`src/rtl/uart_fifo_mmio.sv`:
```
// Memory-mapped UART port: RX/TX byte FIFOs, sticky error flags, flush control
// and a free-running cycle counter behind a five-register CPU window.
module uart_fifo_mmio #(
  parameter logic [31:0] ADDR_BASE       = 32'h8000_0000,
  parameter int          RX_DEPTH        = 8,
  parameter int          TX_DEPTH        = 8,
  parameter bit          RX_BACKPRESSURE = 1'b0
) (
  input  logic        Clock,
  input  logic        Reset_n,
  input  logic [31:0] Addr,
  input  logic [31:0] WData,
  input  logic [3:0]  WrEn,
  input  logic        RdEn,
  output logic [31:0] RData,
  output logic [7:0]  UartDataIn,
  output logic        UartDataInValid,
  input  logic        UartDataInReady,
  input  logic [7:0]  UartDataOut,
  input  logic        UartDataOutValid,
  output logic        UartDataOutReady
);

  localparam int RX_AW = $clog2(RX_DEPTH);
  localparam int TX_AW = $clog2(TX_DEPTH);
  localparam int RX_CW = RX_AW + 1;
  localparam int TX_CW = TX_AW + 1;

  logic [7:0]       rx_mem [RX_DEPTH];
  logic [7:0]       tx_mem [TX_DEPTH];
  logic [RX_AW-1:0] rx_wr_q, rx_wr_d, rx_rd_q, rx_rd_d;
  logic [TX_AW-1:0] tx_wr_q, tx_wr_d, tx_rd_q, tx_rd_d;
  logic [RX_CW-1:0] rx_cnt_q, rx_cnt_d;
  logic [TX_CW-1:0] tx_cnt_q, tx_cnt_d;
  logic             rx_ovf_q, rx_ovf_d, tx_drop_q, tx_drop_d;
  logic [31:0]      cyc_q, cyc_d, rdata_q, rdata_d;

  logic sel_status, sel_rx, sel_tx, sel_ctrl, sel_cyc;
  logic wr_any, rd_any, ctrl_wr, flush;
  logic rx_full, rx_empty, tx_full, tx_empty, rx_ready;
  logic rx_push, rx_pop, ovf_set, tx_push, tx_pop, drop_set;
  logic [8:0] rx_cnt_w, tx_cnt_w;
  logic unused_wdata;

  assign sel_status = (Addr == ADDR_BASE);
  assign sel_rx     = (Addr == ADDR_BASE + 32'h04);
  assign sel_tx     = (Addr == ADDR_BASE + 32'h08);
  assign sel_ctrl   = (Addr == ADDR_BASE + 32'h0C);
  assign sel_cyc    = (Addr == ADDR_BASE + 32'h10);

  // A write in the same cycle as a read suppresses the read entirely.
  assign wr_any  = |WrEn;
  assign rd_any  = RdEn && !wr_any;
  assign ctrl_wr = wr_any && sel_ctrl;
  assign flush   = ctrl_wr && WData[2];
  assign unused_wdata = ^WData[31:8];

  assign rx_full  = (rx_cnt_q == RX_CW'(RX_DEPTH));
  assign rx_empty = (rx_cnt_q == '0);
  assign tx_full  = (tx_cnt_q == TX_CW'(TX_DEPTH));
  assign tx_empty = (tx_cnt_q == '0);
  assign rx_ready = RX_BACKPRESSURE ? !rx_full : 1'b1;

  // A full RX still accepts a byte when the head is popped on the same edge.
  assign rx_pop   = rd_any && sel_rx && !rx_empty;
  assign rx_push  = UartDataOutValid && rx_ready && (!rx_full || rx_pop);
  assign ovf_set  = UartDataOutValid && rx_ready && rx_full && !rx_pop;
  assign tx_push  = wr_any && sel_tx && WrEn[0] && !tx_full;
  assign drop_set = wr_any && sel_tx && WrEn[0] && tx_full;
  assign tx_pop   = !tx_empty && UartDataInReady;

  assign rx_cnt_w = 9'(rx_cnt_q);
  assign tx_cnt_w = 9'(tx_cnt_q);

  always_ff @(posedge Clock) begin
    if (rx_push) rx_mem[rx_wr_q] <= UartDataOut;
    if (tx_push) tx_mem[tx_wr_q] <= WData[7:0];
  end

  always_comb begin
    rx_wr_d  = rx_push ? rx_wr_q + RX_AW'(1) : rx_wr_q;
    rx_rd_d  = rx_pop  ? rx_rd_q + RX_AW'(1) : rx_rd_q;
    rx_cnt_d = rx_cnt_q + RX_CW'(rx_push) - RX_CW'(rx_pop);
    tx_wr_d  = tx_push ? tx_wr_q + TX_AW'(1) : tx_wr_q;
    tx_rd_d  = tx_pop  ? tx_rd_q + TX_AW'(1) : tx_rd_q;
    tx_cnt_d = tx_cnt_q + TX_CW'(tx_push) - TX_CW'(tx_pop);
    if (flush) begin
      rx_wr_d  = '0;
      rx_rd_d  = '0;
      rx_cnt_d = '0;
      tx_wr_d  = '0;
      tx_rd_d  = '0;
      tx_cnt_d = '0;
    end
  end

  always_comb begin
    rx_ovf_d  = ovf_set  || (rx_ovf_q  && !(ctrl_wr && WData[0]));
    tx_drop_d = drop_set || (tx_drop_q && !(ctrl_wr && WData[1]));
    cyc_d     = (wr_any && sel_cyc) ? 32'h0 : cyc_q + 32'h1;
  end

  // A counter read returns the value the counter holds after this edge.
  always_comb begin
    rdata_d = '0;
    if (rd_any) begin
      if (sel_status)
        rdata_d = {8'h00, tx_cnt_w[7:0], rx_cnt_w[7:0], 4'h0,
                   tx_drop_q, rx_ovf_q, !rx_empty, !tx_full};
      else if (sel_rx && !rx_empty)
        rdata_d = {24'h0, rx_mem[rx_rd_q]};
      else if (sel_cyc)
        rdata_d = cyc_d;
    end
  end

  always_ff @(posedge Clock or negedge Reset_n) begin
    if (!Reset_n) begin
      rx_wr_q   <= '0;
      rx_rd_q   <= '0;
      rx_cnt_q  <= '0;
      tx_wr_q   <= '0;
      tx_rd_q   <= '0;
      tx_cnt_q  <= '0;
      rx_ovf_q  <= 1'b0;
      tx_drop_q <= 1'b0;
      cyc_q     <= '0;
      rdata_q   <= '0;
    end else begin
      rx_wr_q   <= rx_wr_d;
      rx_rd_q   <= rx_rd_d;
      rx_cnt_q  <= rx_cnt_d;
      tx_wr_q   <= tx_wr_d;
      tx_rd_q   <= tx_rd_d;
      tx_cnt_q  <= tx_cnt_d;
      rx_ovf_q  <= rx_ovf_d;
      tx_drop_q <= tx_drop_d;
      cyc_q     <= cyc_d;
      rdata_q   <= rdata_d;
    end
  end

  assign RData            = rdata_q;
  assign UartDataIn       = tx_mem[tx_rd_q];
  assign UartDataInValid  = !tx_empty;
  assign UartDataOutReady = rx_ready;

endmodule
```
`config.mk`:
```
export PLATFORM = ihp-sg13g2
export DESIGN_NAME = uart_fifo_mmio
export DESIGN_NICKNAME = d
export VERILOG_FILES = /design/src/rtl/uart_fifo_mmio.sv
export SDC_FILE = /design/constraint.sdc
export NUM_CORES = 1
export LEC_CHECK = 0
export BUFFER_PORTS_ARGS = -buffer_cell sg13g2_buf_2
export CORE_ASPECT_RATIO = 1.75
export CORE_MARGIN = 22
export CORE_UTILIZATION = 45
export DETAILED_ROUTE_END_ITERATION = 16
export GPL_TIMING_DRIVEN = 0
export PLACE_DENSITY = 0.76
export SYNTH_ARGS = -nofsm -noshare
export SYNTH_HDL_FRONTEND = slang
export SYNTH_SLANG_ARGS = --single-unit
```
`constraint.sdc`:
```
create_clock -name Clock -period 4.4 [get_ports Clock]
set_input_delay 0 -clock Clock [delete_from_list [all_inputs] [get_ports Clock]]
set_output_delay 0 -clock Clock [all_outputs]
set_load 0.05 [all_outputs]
```
==> flow_metrics.py, run 1 <==
metrics = {
    "final_layout": {
        "stdcell_area_um2": 22100,
        "drive_gt1_share_pct": 14.3,
        "n_antenna_cell": 0,
        "final_common_cell": "dfrbpq_1",
        "final_core_util_pct": 54.6,
        "area_growth_pct": 19.7,
        "fin_nets": 1181,
        "fin_cells": 1100,
        "layout_common_cells": "dfrbpq_1, mux2_1, tiehi",
    },
    "floorplanning": {
        "core_area_um2": 40400,
        "ioPinCount": 123,
        "die_w_um": 197,
        "dieHeight_um": 312,
        "initial_utilization_pct": 45.6,
        "rows": 70,
        "tap_cells": 0,
        "die-area_um2": 61400,
    },
    "clocking": {
        "cts_num_sinks": 214,
        "clock_path_buffers": 3,
        "cts_tree": "done",
        "clkLatencyLatePin_ns": 0.30,
        "numCtsBuffers": 32,
        "htreeDepth": 2,
        "path_clk_slew_ns": 0.03,
        "cts_resized": 0,
        "cts_root_buffer": "buf_8",
    },
    "power": {
        "p_per_area_nw_per_um2": 257,
        "peakVddDrop_mv": 4.99,
        "leakage_nw": 1300,
    },
    "synthesis": {
        "synthCells": 799,
        "yosys_most_used_dff": "dfrbpq_1",
        "netlist_area_um2": 18400,
        "yosys.cell_types.count": 37,
        "ys_ff_latch": 214,
        "ys_warn_count": 1,
        "synth.avg_cell_area_um2": 23.1,
        "ys_seq_area_share_pct": 56.9,
    },
    "setup_path": {
        "critPathKind": "reg2out",
        "r2r_slack_ns": 2.44,
        "critPathArrivalTime_ns": 2.19,
        "cp.required_ns": 4.40,
        "startpoint_type": "register",
        "crit_fanout": 8,
        "crit_path_end_kind": "primary output",
    },
    "sta": {
        "fmax_mhz": 456,
        "hold_violations": 0,
        "relSlewSlack_pct": 79.3,
        "rsz0062_at_grt": "false",
        "whs_ns": 0.0272,
        "clock_skew_ns": 0.0157,
        "setup_violations": 0,
        "maxSlewViolCount": 0,
        "worst_slew_pin_slew_ns": 0.519,
        "drv_fanout": 0,
        "tns_ns": 0,
        "timing.final.crit_share_pct": 49.8,
        "fin_crit_ns": 2.19,
    },
    "placed_design": {
        "io_buffers": 79,
        "gp_congestion": 0.512,
        "dp_hpwl_mm": 24.7,
        "place_inst": 1049,
        "dpl_cell_area_um2": 20400,
    },
    "detailed_routing": {
        "ant_nets": 0,
        "wire_per_inst_um": 29.6,
        "vias": 6694,
        "dr.pass1.iters": 4,
        "finalWirelength_mm": 32.5,
        "via_per_inst": 6.09,
        "drtIter0Drc": 313,
        "route.detailed.drc": 0,
    },
    "global_route": {
        "grt_pass1_wl_mm": 50.6,
        "grt_use_total_pct": 7.13,
        "grt_pass1_vias": 7018,
        "grt_overflow": 0,
        "antenna_found_initial": 0,
        "grt_start_max_net_pins": 9,
    },
    "worst_hold_path": {
        "worstHoldPathType": "in2reg",
    },
    "run_status": {
        "status": "complete, no violations",
    },
    "job": {
        "max_cap_violations": 0,
    },
}
[cells in the mapped netlist, types with 2 or more instances]
library cell | n | area share, %
and3_1 | 4 | 0.28
buf_8 | 7 | 0.90
nor2_1 | 67 | 2.6
o21ai_1 | 23 | 1.1
mux4_1 | 32 | 6.6
a21oi_1 | 5 | 0.25
nor4_1 | 10 | 0.59
or3_1 | 2 | 0.14
inv_1 | 18 | 0.53
nor2_2 | 2 | 0.12
nand2b_1 | 5 | 0.25
or3_2 | 2 | 0.16
xnor2_1 | 18 | 1.4
mux2_1 | 148 | 15
dfrbpq_1 | 214 | 57
buf_2 | 4 | 0.20
nand3_1 | 17 | 0.84
a21o_1 | 3 | 0.21
nor3_1 | 10 | 0.49
nand4_1 | 21 | 1.2
buf_4 | 13 | 1.0
nor2b_1 | 6 | 0.30
and4_1 | 8 | 0.63
and2_1 | 11 | 0.54
a22oi_1 | 3 | 0.18
nand2_1 | 45 | 1.8
a221oi_1 | 3 | 0.24
nor3_2 | 5 | 0.44
nor4_2 | 9 | 1.1
or4_1 | 2 | 0.16
xor2_1 | 22 | 1.7
buf_1 | 55 | 2.2
[path summary, 6_finish.rpt]
check,startpoint,to,cells past startpoint
worst max-delay path,tx_rd_q[0],UartDataIn[0],7
worst min register to register,rx_ovf_q,rx_ovf_q,2
worst max register to register,rx_rd_q[0],RData[5],8
max in group asynchronous,Reset_n,RData[3],5
worst min-delay path,UartDataInReady,tx_cnt_q[3],5
min in group asynchronous,Reset_n,tx_rd_q[0],3
[critical path, stage by stage, from the launching register on]
cell      delay, ns
dfrbpq_1       0.17
buf_1          0.14
buf_1          0.36
buf_1          0.23
buf_1          0.38
mux4_1         0.34
mux2_1         0.12
buf_2          0.14
[power breakdown]
group	switching, mW	internal, mW
Sequential	0.105	3.11
Combinational	0.348	0.559
Clock	0.542	1.00
[layout make-up]
type / instances / area (um2)
sequential: 214 / 10500
multi-input combinational: 487 / 7050
clock inverter: 1 / 7.26
buffer: 79 / 789
fill: 2081 / 18300
timing repair buffer: 139 / 1310
clock buffer: 33 / 1390
inverter: 18 / 98.0
tie: 129 / 936
[through the flow]
step                total power [mW]  worst slack [ns]
global placement                4.09              2.36
global route                    5.84              2.04
finish                          5.67              2.21
CTS                             5.69              2.13
detailed placement              4.13              2.10
floorplan                       3.93              2.94
[state kept, by name, summed over array words and instances (netlist names), 3 cells and up]
signal	cells
tx_mem	64
cyc_q	32
rx_wr_q	3
rx_mem	64
rx_rd_q	3
RData	32
tx_wr_q	3
tx_cnt_q	4
tx_rd_q	3
rx_cnt_q	4
[what timing repair did]
| item | 4_1_cts | 5_1_grt |
|---|---|---|
| endpoints found under the hold margin | 104 | 0 |
| hold buffers | 17 | 0 |
| setup buffers | 0 | 0 |
[routing by layer]
metal / vias up / share of wire [%] / wire length, um / track usage (%)
Metal1: 3493 / - / - / -
Metal2: 3065 / 60 / 19700 / 20.7
Metal3: 136 / 36 / 11700 / 9.01
Metal4: 0 / 3.6 / 1160 / 0.165
Metal5: - / 0 / 0 / 0
[cell families after synthesis]
family	after synthesis	synth area share, %
mux	180	21.2
buf+inv	97	4.82
flops	214	56.9
xor+xnor	40	3.15
compound gates	38	2.08
simple gates	229	11.8
other cells	1	0.0394
No activity file was read; power rests on OpenSTA's default activity.
==> inputs of run 2 (changes only) <==
Clock period 4.4 ns to 2.1 ns, I/O delays scaled along.
==> run 2 against run 1 <==
Net effect:
- cell count increased by 0.18%
- die area is the same
- largest cell class unchanged
- critical path depth up 4
- register-to-register slack lost 2.3 ns
- clock skew about the same
- core utilization about the same
- count of clock-buffer cells in the layout is the same
- first-iteration DRC count fell by 5.8%
- via count up 0.24%
==> flow_metrics.py, run 2 (synthesis results as in run 1) <==
metrics = {
    "detailed_routing": {
        "metal4RoutedLength_um": 988,
        "via_per_inst": 6.09,
        "ant_nets": 0,
        "routedLengthmetal2_mm": 19.9,
        "wire_per_inst_um": 29.6,
        "dr_wl_metal3_mm": 11.6,
        "dr.pass1.iters": 4,
        "drtIter0Drc": 295,
        "vias": 6710,
        "finalWirelength_mm": 32.6,
        "route.detailed.drc": 0,
    },
    "sta": {
        "relSlewSlack_pct": 77.6,
        "timing.final.ws_setup_ns": 0.118,
        "whs_ns": 0.0257,
        "setup_violations": 0,
        "clock_skew_ns": 0.0153,
        "maxSlewViolCount": 0,
        "timing.final.crit_share_pct": 94.4,
        "worst_slew_pin_slew_ns": 0.562,
        "fmax_mhz": 504,
        "drv_fanout": 0,
        "hold_violations": 0,
        "rsz0062_at_grt": "false",
        "fin_crit_ns": 1.98,
    },
    "setup_path": {
        "cp.required_ns": 2.23,
        "reg2reg_to": "RData[5]",
        "r2r-start": "rx_rd_q[0]",
        "crit_path_end_kind": "register",
        "startpoint_type": "input port",
        "r2r_slack_ns": 0.14,
        "slowest_stage": "nand4_1",
        "crit_fanout": 8,
        "cp_common_cell": "buf_1",
        "critPathKind": "in2reg",
        "reg2reg_depth": 8,
        "max_stage_delay_ns": 0.31,
        "worstPathCellList": "buf_2 -> nor4_2 -> nand4_1 -> nor3_2 -> buf_2 -> buf_1 -> nand4_1 -> buf_1 -> buf_1 -> buf_1 -> o21ai_1",
        "critPathArrivalTime_ns": 2.11,
    },
    "power": {
        "leakage_nw": 1300,
        "switchingPower_mw": 2.09,
        "p_int_mw": 9.79,
        "power_frac_seq_pct": 56.7,
        "p_per_area_nw_per_um2": 538,
        "power_mw": 11.9,
        "switching_share_pct": 17.6,
        "p_comb_share_pct": 16.0,
        "clock_power_share_pct": 27.3,
        "peakVddDrop_mv": 10.4,
    },
    "global_route": {
        "grt_use_total_pct": 7.13,
        "grt_start_max_net_pins": 9,
        "grt_overflow": 0,
        "grt_pass1_wl_mm": 50.6,
        "antenna_found_initial": 0,
        "grt_pass1_vias": 7020,
    },
    "final_layout": {
        "fin_nets": 1183,
        "fin_cells": 1102,
        "fillers": 2077,
        "top_regs": "rx_mem (64), tx_mem (64)",
        "area_growth_pct": 19.8,
        "drive_gt1_share_pct": 14.5,
        "layout_common_cells": "dfrbpq_1, mux2_1, tiehi",
        "multiInputGateArea_um2": 7050,
        "seq_area_um2": 10500,
        "n_antenna_cell": 0,
        "final_common_cell": "dfrbpq_1",
        "final_core_util_pct": 54.7,
    },
    "placed_design": {
        "place_inst": 1049,
        "dp_hpwl_mm": 24.7,
        "gp_congestion": 0.512,
        "dp_slack_ns": -0.196,
        "io_buffers": 79,
    },
    "worst_hold_path": {
        "hp-start": "UartDataInReady",
        "worstHoldPathType": "in2reg",
        "worstHoldPathCells": 5,
        "whs_endpoint": "tx_cnt_q[3]",
    },
    "clocking": {
        "cts_tree": "done",
        "htreeDepth": 2,
        "cts_num_sinks": 214,
        "clock_path_buffers": 3,
        "cts_root_buffer": "buf_8",
        "numCtsBuffers": 32,
        "path_clk_slew_ns": 0.03,
        "clkLatencyLatePin_ns": 0.30,
    },
    "floorplanning": {
        "die-area_um2": 61400,
        "die_w_um": 197,
        "core_area_um2": 40400,
        "rows": 70,
        "dieHeight_um": 312,
        "initial_utilization_pct": 45.6,
        "tap_cells": 0,
        "ioPinCount": 123,
    },
    "run_status": {
        "status": "complete, no violations",
    },
    "job": {
        "max_cap_violations": 0,
    },
}
run 2: cell count changes in the layout (fill, tap and decap cells not counted):
| cell | delta |
|---|---|
| buf_1 | -1 |
| buf_2 | +3 |
run 2: cell type report:
| class | count | share of cell area (%) |
|---|---|---|
| Sequential cell | 214 | 47.5 |
| Multi-Input combinational cell | 487 | 31.9 |
| Clock buffer | 33 | 6.29 |
| Timing Repair Buffer | 141 | 6.01 |
| Tie cell | 129 | 4.24 |
| Buffer | 79 | 3.58 |
| Inverter | 18 | 0.444 |
| Clock inverter | 1 | 0.0329 |
run 2: worst max-delay path: cells and delay by family:
| family | cells | cell delay [ns] |
|---|---|---|
| buf+inv | 6 | 0.87 |
| simple gates | 4 | 1.00 |
| compound gates | 1 | 0.21 |
run 2: worst max-delay path by stage:
stage                start            to  slack, ns
5_1_grt        rx_cnt_q[1]  rx_mem[7][5]     0.0005
3_5_place_dp      Addr[28]      RData[2]      -0.20
3_3_place_gp      Addr[28]      RData[2]       0.06
4_1_cts           Addr[28]      RData[2]       0.09
6_report          Addr[14]      RData[2]       0.12
2_1_floorplan     Addr[28]  rx_mem[5][0]       0.64
run 2: through the flow:
| step | TNS, ns | cell area (um2) |
|---|---|---|
| floorplan | 0 | 19400 |
| global placement | 0 | 20100 |
| detailed placement | -2.36 | 20400 |
| CTS | 0 | 22100 |
| global route | 0 | 22100 |
| finish | 0 | 22100 |
run 2: power by group through the flow:
stage               registers, mW  clock network (mW)  logic [mW]
finish                       6.73                3.24        1.91
global route                 6.79                3.40        2.05
CTS                          6.74                3.26        1.91
detailed placement           6.79                   0        1.88
global placement             6.77                   0        1.81
floorplan                    6.70                   0        1.53
run 2: repair_timing:
action                                 in CTS  in global routing
endpoints found under the hold margin     104                  0
gates resized for setup                     2                  0
setup endpoints to repair                   7                  1
hold buffers                               17                  0
setup buffers                               0                  2
pin swaps                                   0                  1
run 2: metal layers:
metal	vias to the layer above	GRT usage (%)	share of wire (%)
Metal4	0	0.165	3.0
Metal2	3086	20.7	61
Metal5	-	0	0
Metal3	130	8.98	36
Metal1	3494	-	-
==> inputs of run 3 (changes only) <==
Settings changed: BUFFER_PORTS_ARGS -buffer_cell sg13g2_buf_2 to -buffer_cell sg13g2_buf_4, CORE_MARGIN 22 to 20, MAX_ROUTING_LAYER from default to Metal4.
==> run 3 against run 2 <==
Net effect:
- non-clock buffer count down 2
- die area fell by 3.3%
- sequential power is essentially flat
- largest cell class unchanged
==> flow_metrics.py, run 3 (synthesis results as in run 1) <==
metrics = {
    "run_status": {
        "status": "complete, no violations",
    },
    "clocking": {
        "clock_path_buffers": 3,
        "cts_num_sinks": 214,
        "htreeDepth": 2,
        "cts_tree": "done",
        "numCtsBuffers": 32,
        "cts_root_buffer": "buf_8",
        "clkLatencyLatePin_ns": 0.30,
        "path_clk_slew_ns": 0.03,
    },
    "floorplanning": {
        "rows": 70,
        "tap_cells": 0,
        "die_w_um": 193,
        "dieHeight_um": 308,
        "ioPinCount": 123,
        "core_area_um2": 40400,
        "die-area_um2": 59400,
        "initial_utilization_pct": 45.6,
    },
    "setup_path": {
        "cp.buffers_inverters": 4,
        "r2r-start": "rx_rd_q[0]",
        "startpoint_type": "register",
        "reg2reg_depth": 8,
        "critPathTopFamily": "buffers and inverters",
        "slowest_stage": "buf_1",
        "critPathArrivalTime_ns": 2.10,
        "worstSetupPathDepth": 8,
        "crit_fanout": 8,
        "cp.required_ns": 2.26,
        "max_stage_delay_ns": 0.37,
        "worstPathCellList": "buf_1 -> buf_1 -> buf_1 -> buf_1 -> mux4_1 -> mux2_1 -> nand2_1 -> o21ai_1",
        "cp_common_cell": "buf_1",
        "crit_path_end_kind": "register",
        "r2r_slack_ns": 0.16,
        "critPathKind": "reg2reg",
        "reg2reg_to": "RData[5]",
    },
    "global_route": {
        "grt_start_max_net_pins": 9,
        "grt_use_total_pct": 10.2,
        "grt_pass1_wl_mm": 50.3,
        "antenna_found_initial": 0,
        "grt_overflow": 0,
        "grt_pass1_vias": 7004,
    },
    "final_layout": {
        "top_regs": "rx_mem (64), tx_mem (64)",
        "final_common_cell": "dfrbpq_1",
        "layout_common_cells": "dfrbpq_1, mux2_1, tiehi",
        "drive_gt1_share_pct": 14.5,
        "n_antenna_cell": 0,
        "fin_nets": 1181,
        "area_growth_pct": 22.1,
        "final_core_util_pct": 55.7,
    },
    "detailed_routing": {
        "finalWirelength_mm": 32.8,
        "wire_per_inst_um": 29.8,
        "routedLengthmetal2_mm": 19.4,
        "route.detailed.drc": 0,
        "dr_wl_metal3_mm": 11.8,
        "metal4RoutedLength_mm": 1.60,
        "drtIter0Drc": 277,
        "ant_nets": 0,
        "vias": 6612,
        "dr.pass1.iters": 4,
        "via_per_inst": 6.01,
    },
    "sta": {
        "tns_ns": 0,
        "clock_skew_ns": 0.0136,
        "fmax_mhz": 514,
        "setup_violations": 0,
        "rsz0062_at_grt": "false",
        "drv_fanout": 0,
        "worst_slew_pin_slew_ns": 0.537,
        "timing.final.crit_share_pct": 92.6,
        "timing.final.ws_setup_ns": 0.156,
        "relSlewSlack_pct": 78.6,
        "maxSlewViolCount": 0,
        "hold_violations": 0,
        "fin_crit_ns": 1.94,
    },
    "worst_hold_path": {
        "worstHoldPathType": "in2reg",
        "whs_endpoint": "tx_drop_q",
        "hp-start": "Addr[4]",
        "worstHoldPathCells": 4,
    },
    "power": {
        "p_comb_share_pct": 16.2,
        "peakVddDrop_mv": 6.55,
        "leakage_nw": 1280,
        "power_mw": 11.9,
        "clock_power_share_pct": 27.2,
        "power_frac_seq_pct": 56.6,
        "p_int_mw": 9.81,
        "switching_share_pct": 17.6,
        "switchingPower_mw": 2.10,
        "p_per_area_nw_per_um2": 529,
    },
    "placed_design": {
        "dp_slack_ns": -0.130,
        "io_buffers": 79,
        "gp_congestion": 0.582,
        "dp_hpwl_mm": 24.8,
    },
    "job": {
        "max_cap_violations": 0,
    },
}
-- run 3: cell types whose count changed in the layout (fill, tap and decap cells not counted), sizes merged --
cell,delta
buf,-3
dlygate4sd3,+1
-- run 3: worst max path at each step --
stage / endpoint / slack [ns] / start
after floorplan: rx_mem[5][0] / 0.64 / Addr[28]
after global placement: RData[3] / 0.14 / Addr[1]
after detailed placement: RData[2] / -0.13 / Addr[28]
after CTS: RData[5] / 0.13 / rx_rd_q[0]
after global routing: RData[2] / 0.006 / Addr[28]
final: RData[5] / 0.16 / rx_rd_q[0]
-- run 3: layout make-up --
cell class	count	area (um2)
clock buffer	33	1390
timing repair buffer	139	1750
sequential	214	10500
multi-input combinational	487	7050
fill	2061	17900
buffer	79	789
tie	129	936
inverter	18	98.0
clock inverter	1	7.26
-- run 3: what timing repair did --
action / 4_1_cts / 5_1_grt
endpoints found under the setup margin: 7 / 2
setup buffers: 0 / 0
hold endpoints to repair: 103 / 0
hold buffers: 18 / 0
pin swaps: 0 / 2
gates resized for setup: 2 / 0
-- run 3: worst register-to-register path: stages, from the launching register on --
cell and delay (ns):
dfrbpq_1 0.17, buf_1 0.15, buf_1 0.37, buf_1 0.24
buf_1 0.33, mux4_1 0.32, mux2_1 0.12, nand2_1 0.04
o21ai_1 0.07
-- run 3: routing by layer --
| metal | GRT usage (%) | share of wire [%] |
|---|---|---|
| Metal5 | - | 0 |
| Metal3 | 9.33 | 36 |
| Metal4 | 0.395 | 4.9 |
| Metal2 | 21.0 | 59 |
-- run 3: per-stage QoR --
step	hold slack, ns	cells	area, um2
final	0.0510	1100	22500
after global routing	0.0406	1100	22500
after CTS	0.0191	1100	22500
after detailed placement	0.211	1048	20800
after global placement	0.224	1006	20500
after floorplan	0.0970	927	19400
-- run 3: power groups by stage --
stage	registers (mW)	clock network (mW)	logic [mW]
finish	6.74	3.24	1.92
floorplan	6.70	0	1.53
global placement	6.77	0	1.83
CTS	6.74	3.27	1.93
detailed placement	6.79	0	1.90
global route	6.79	3.41	2.07
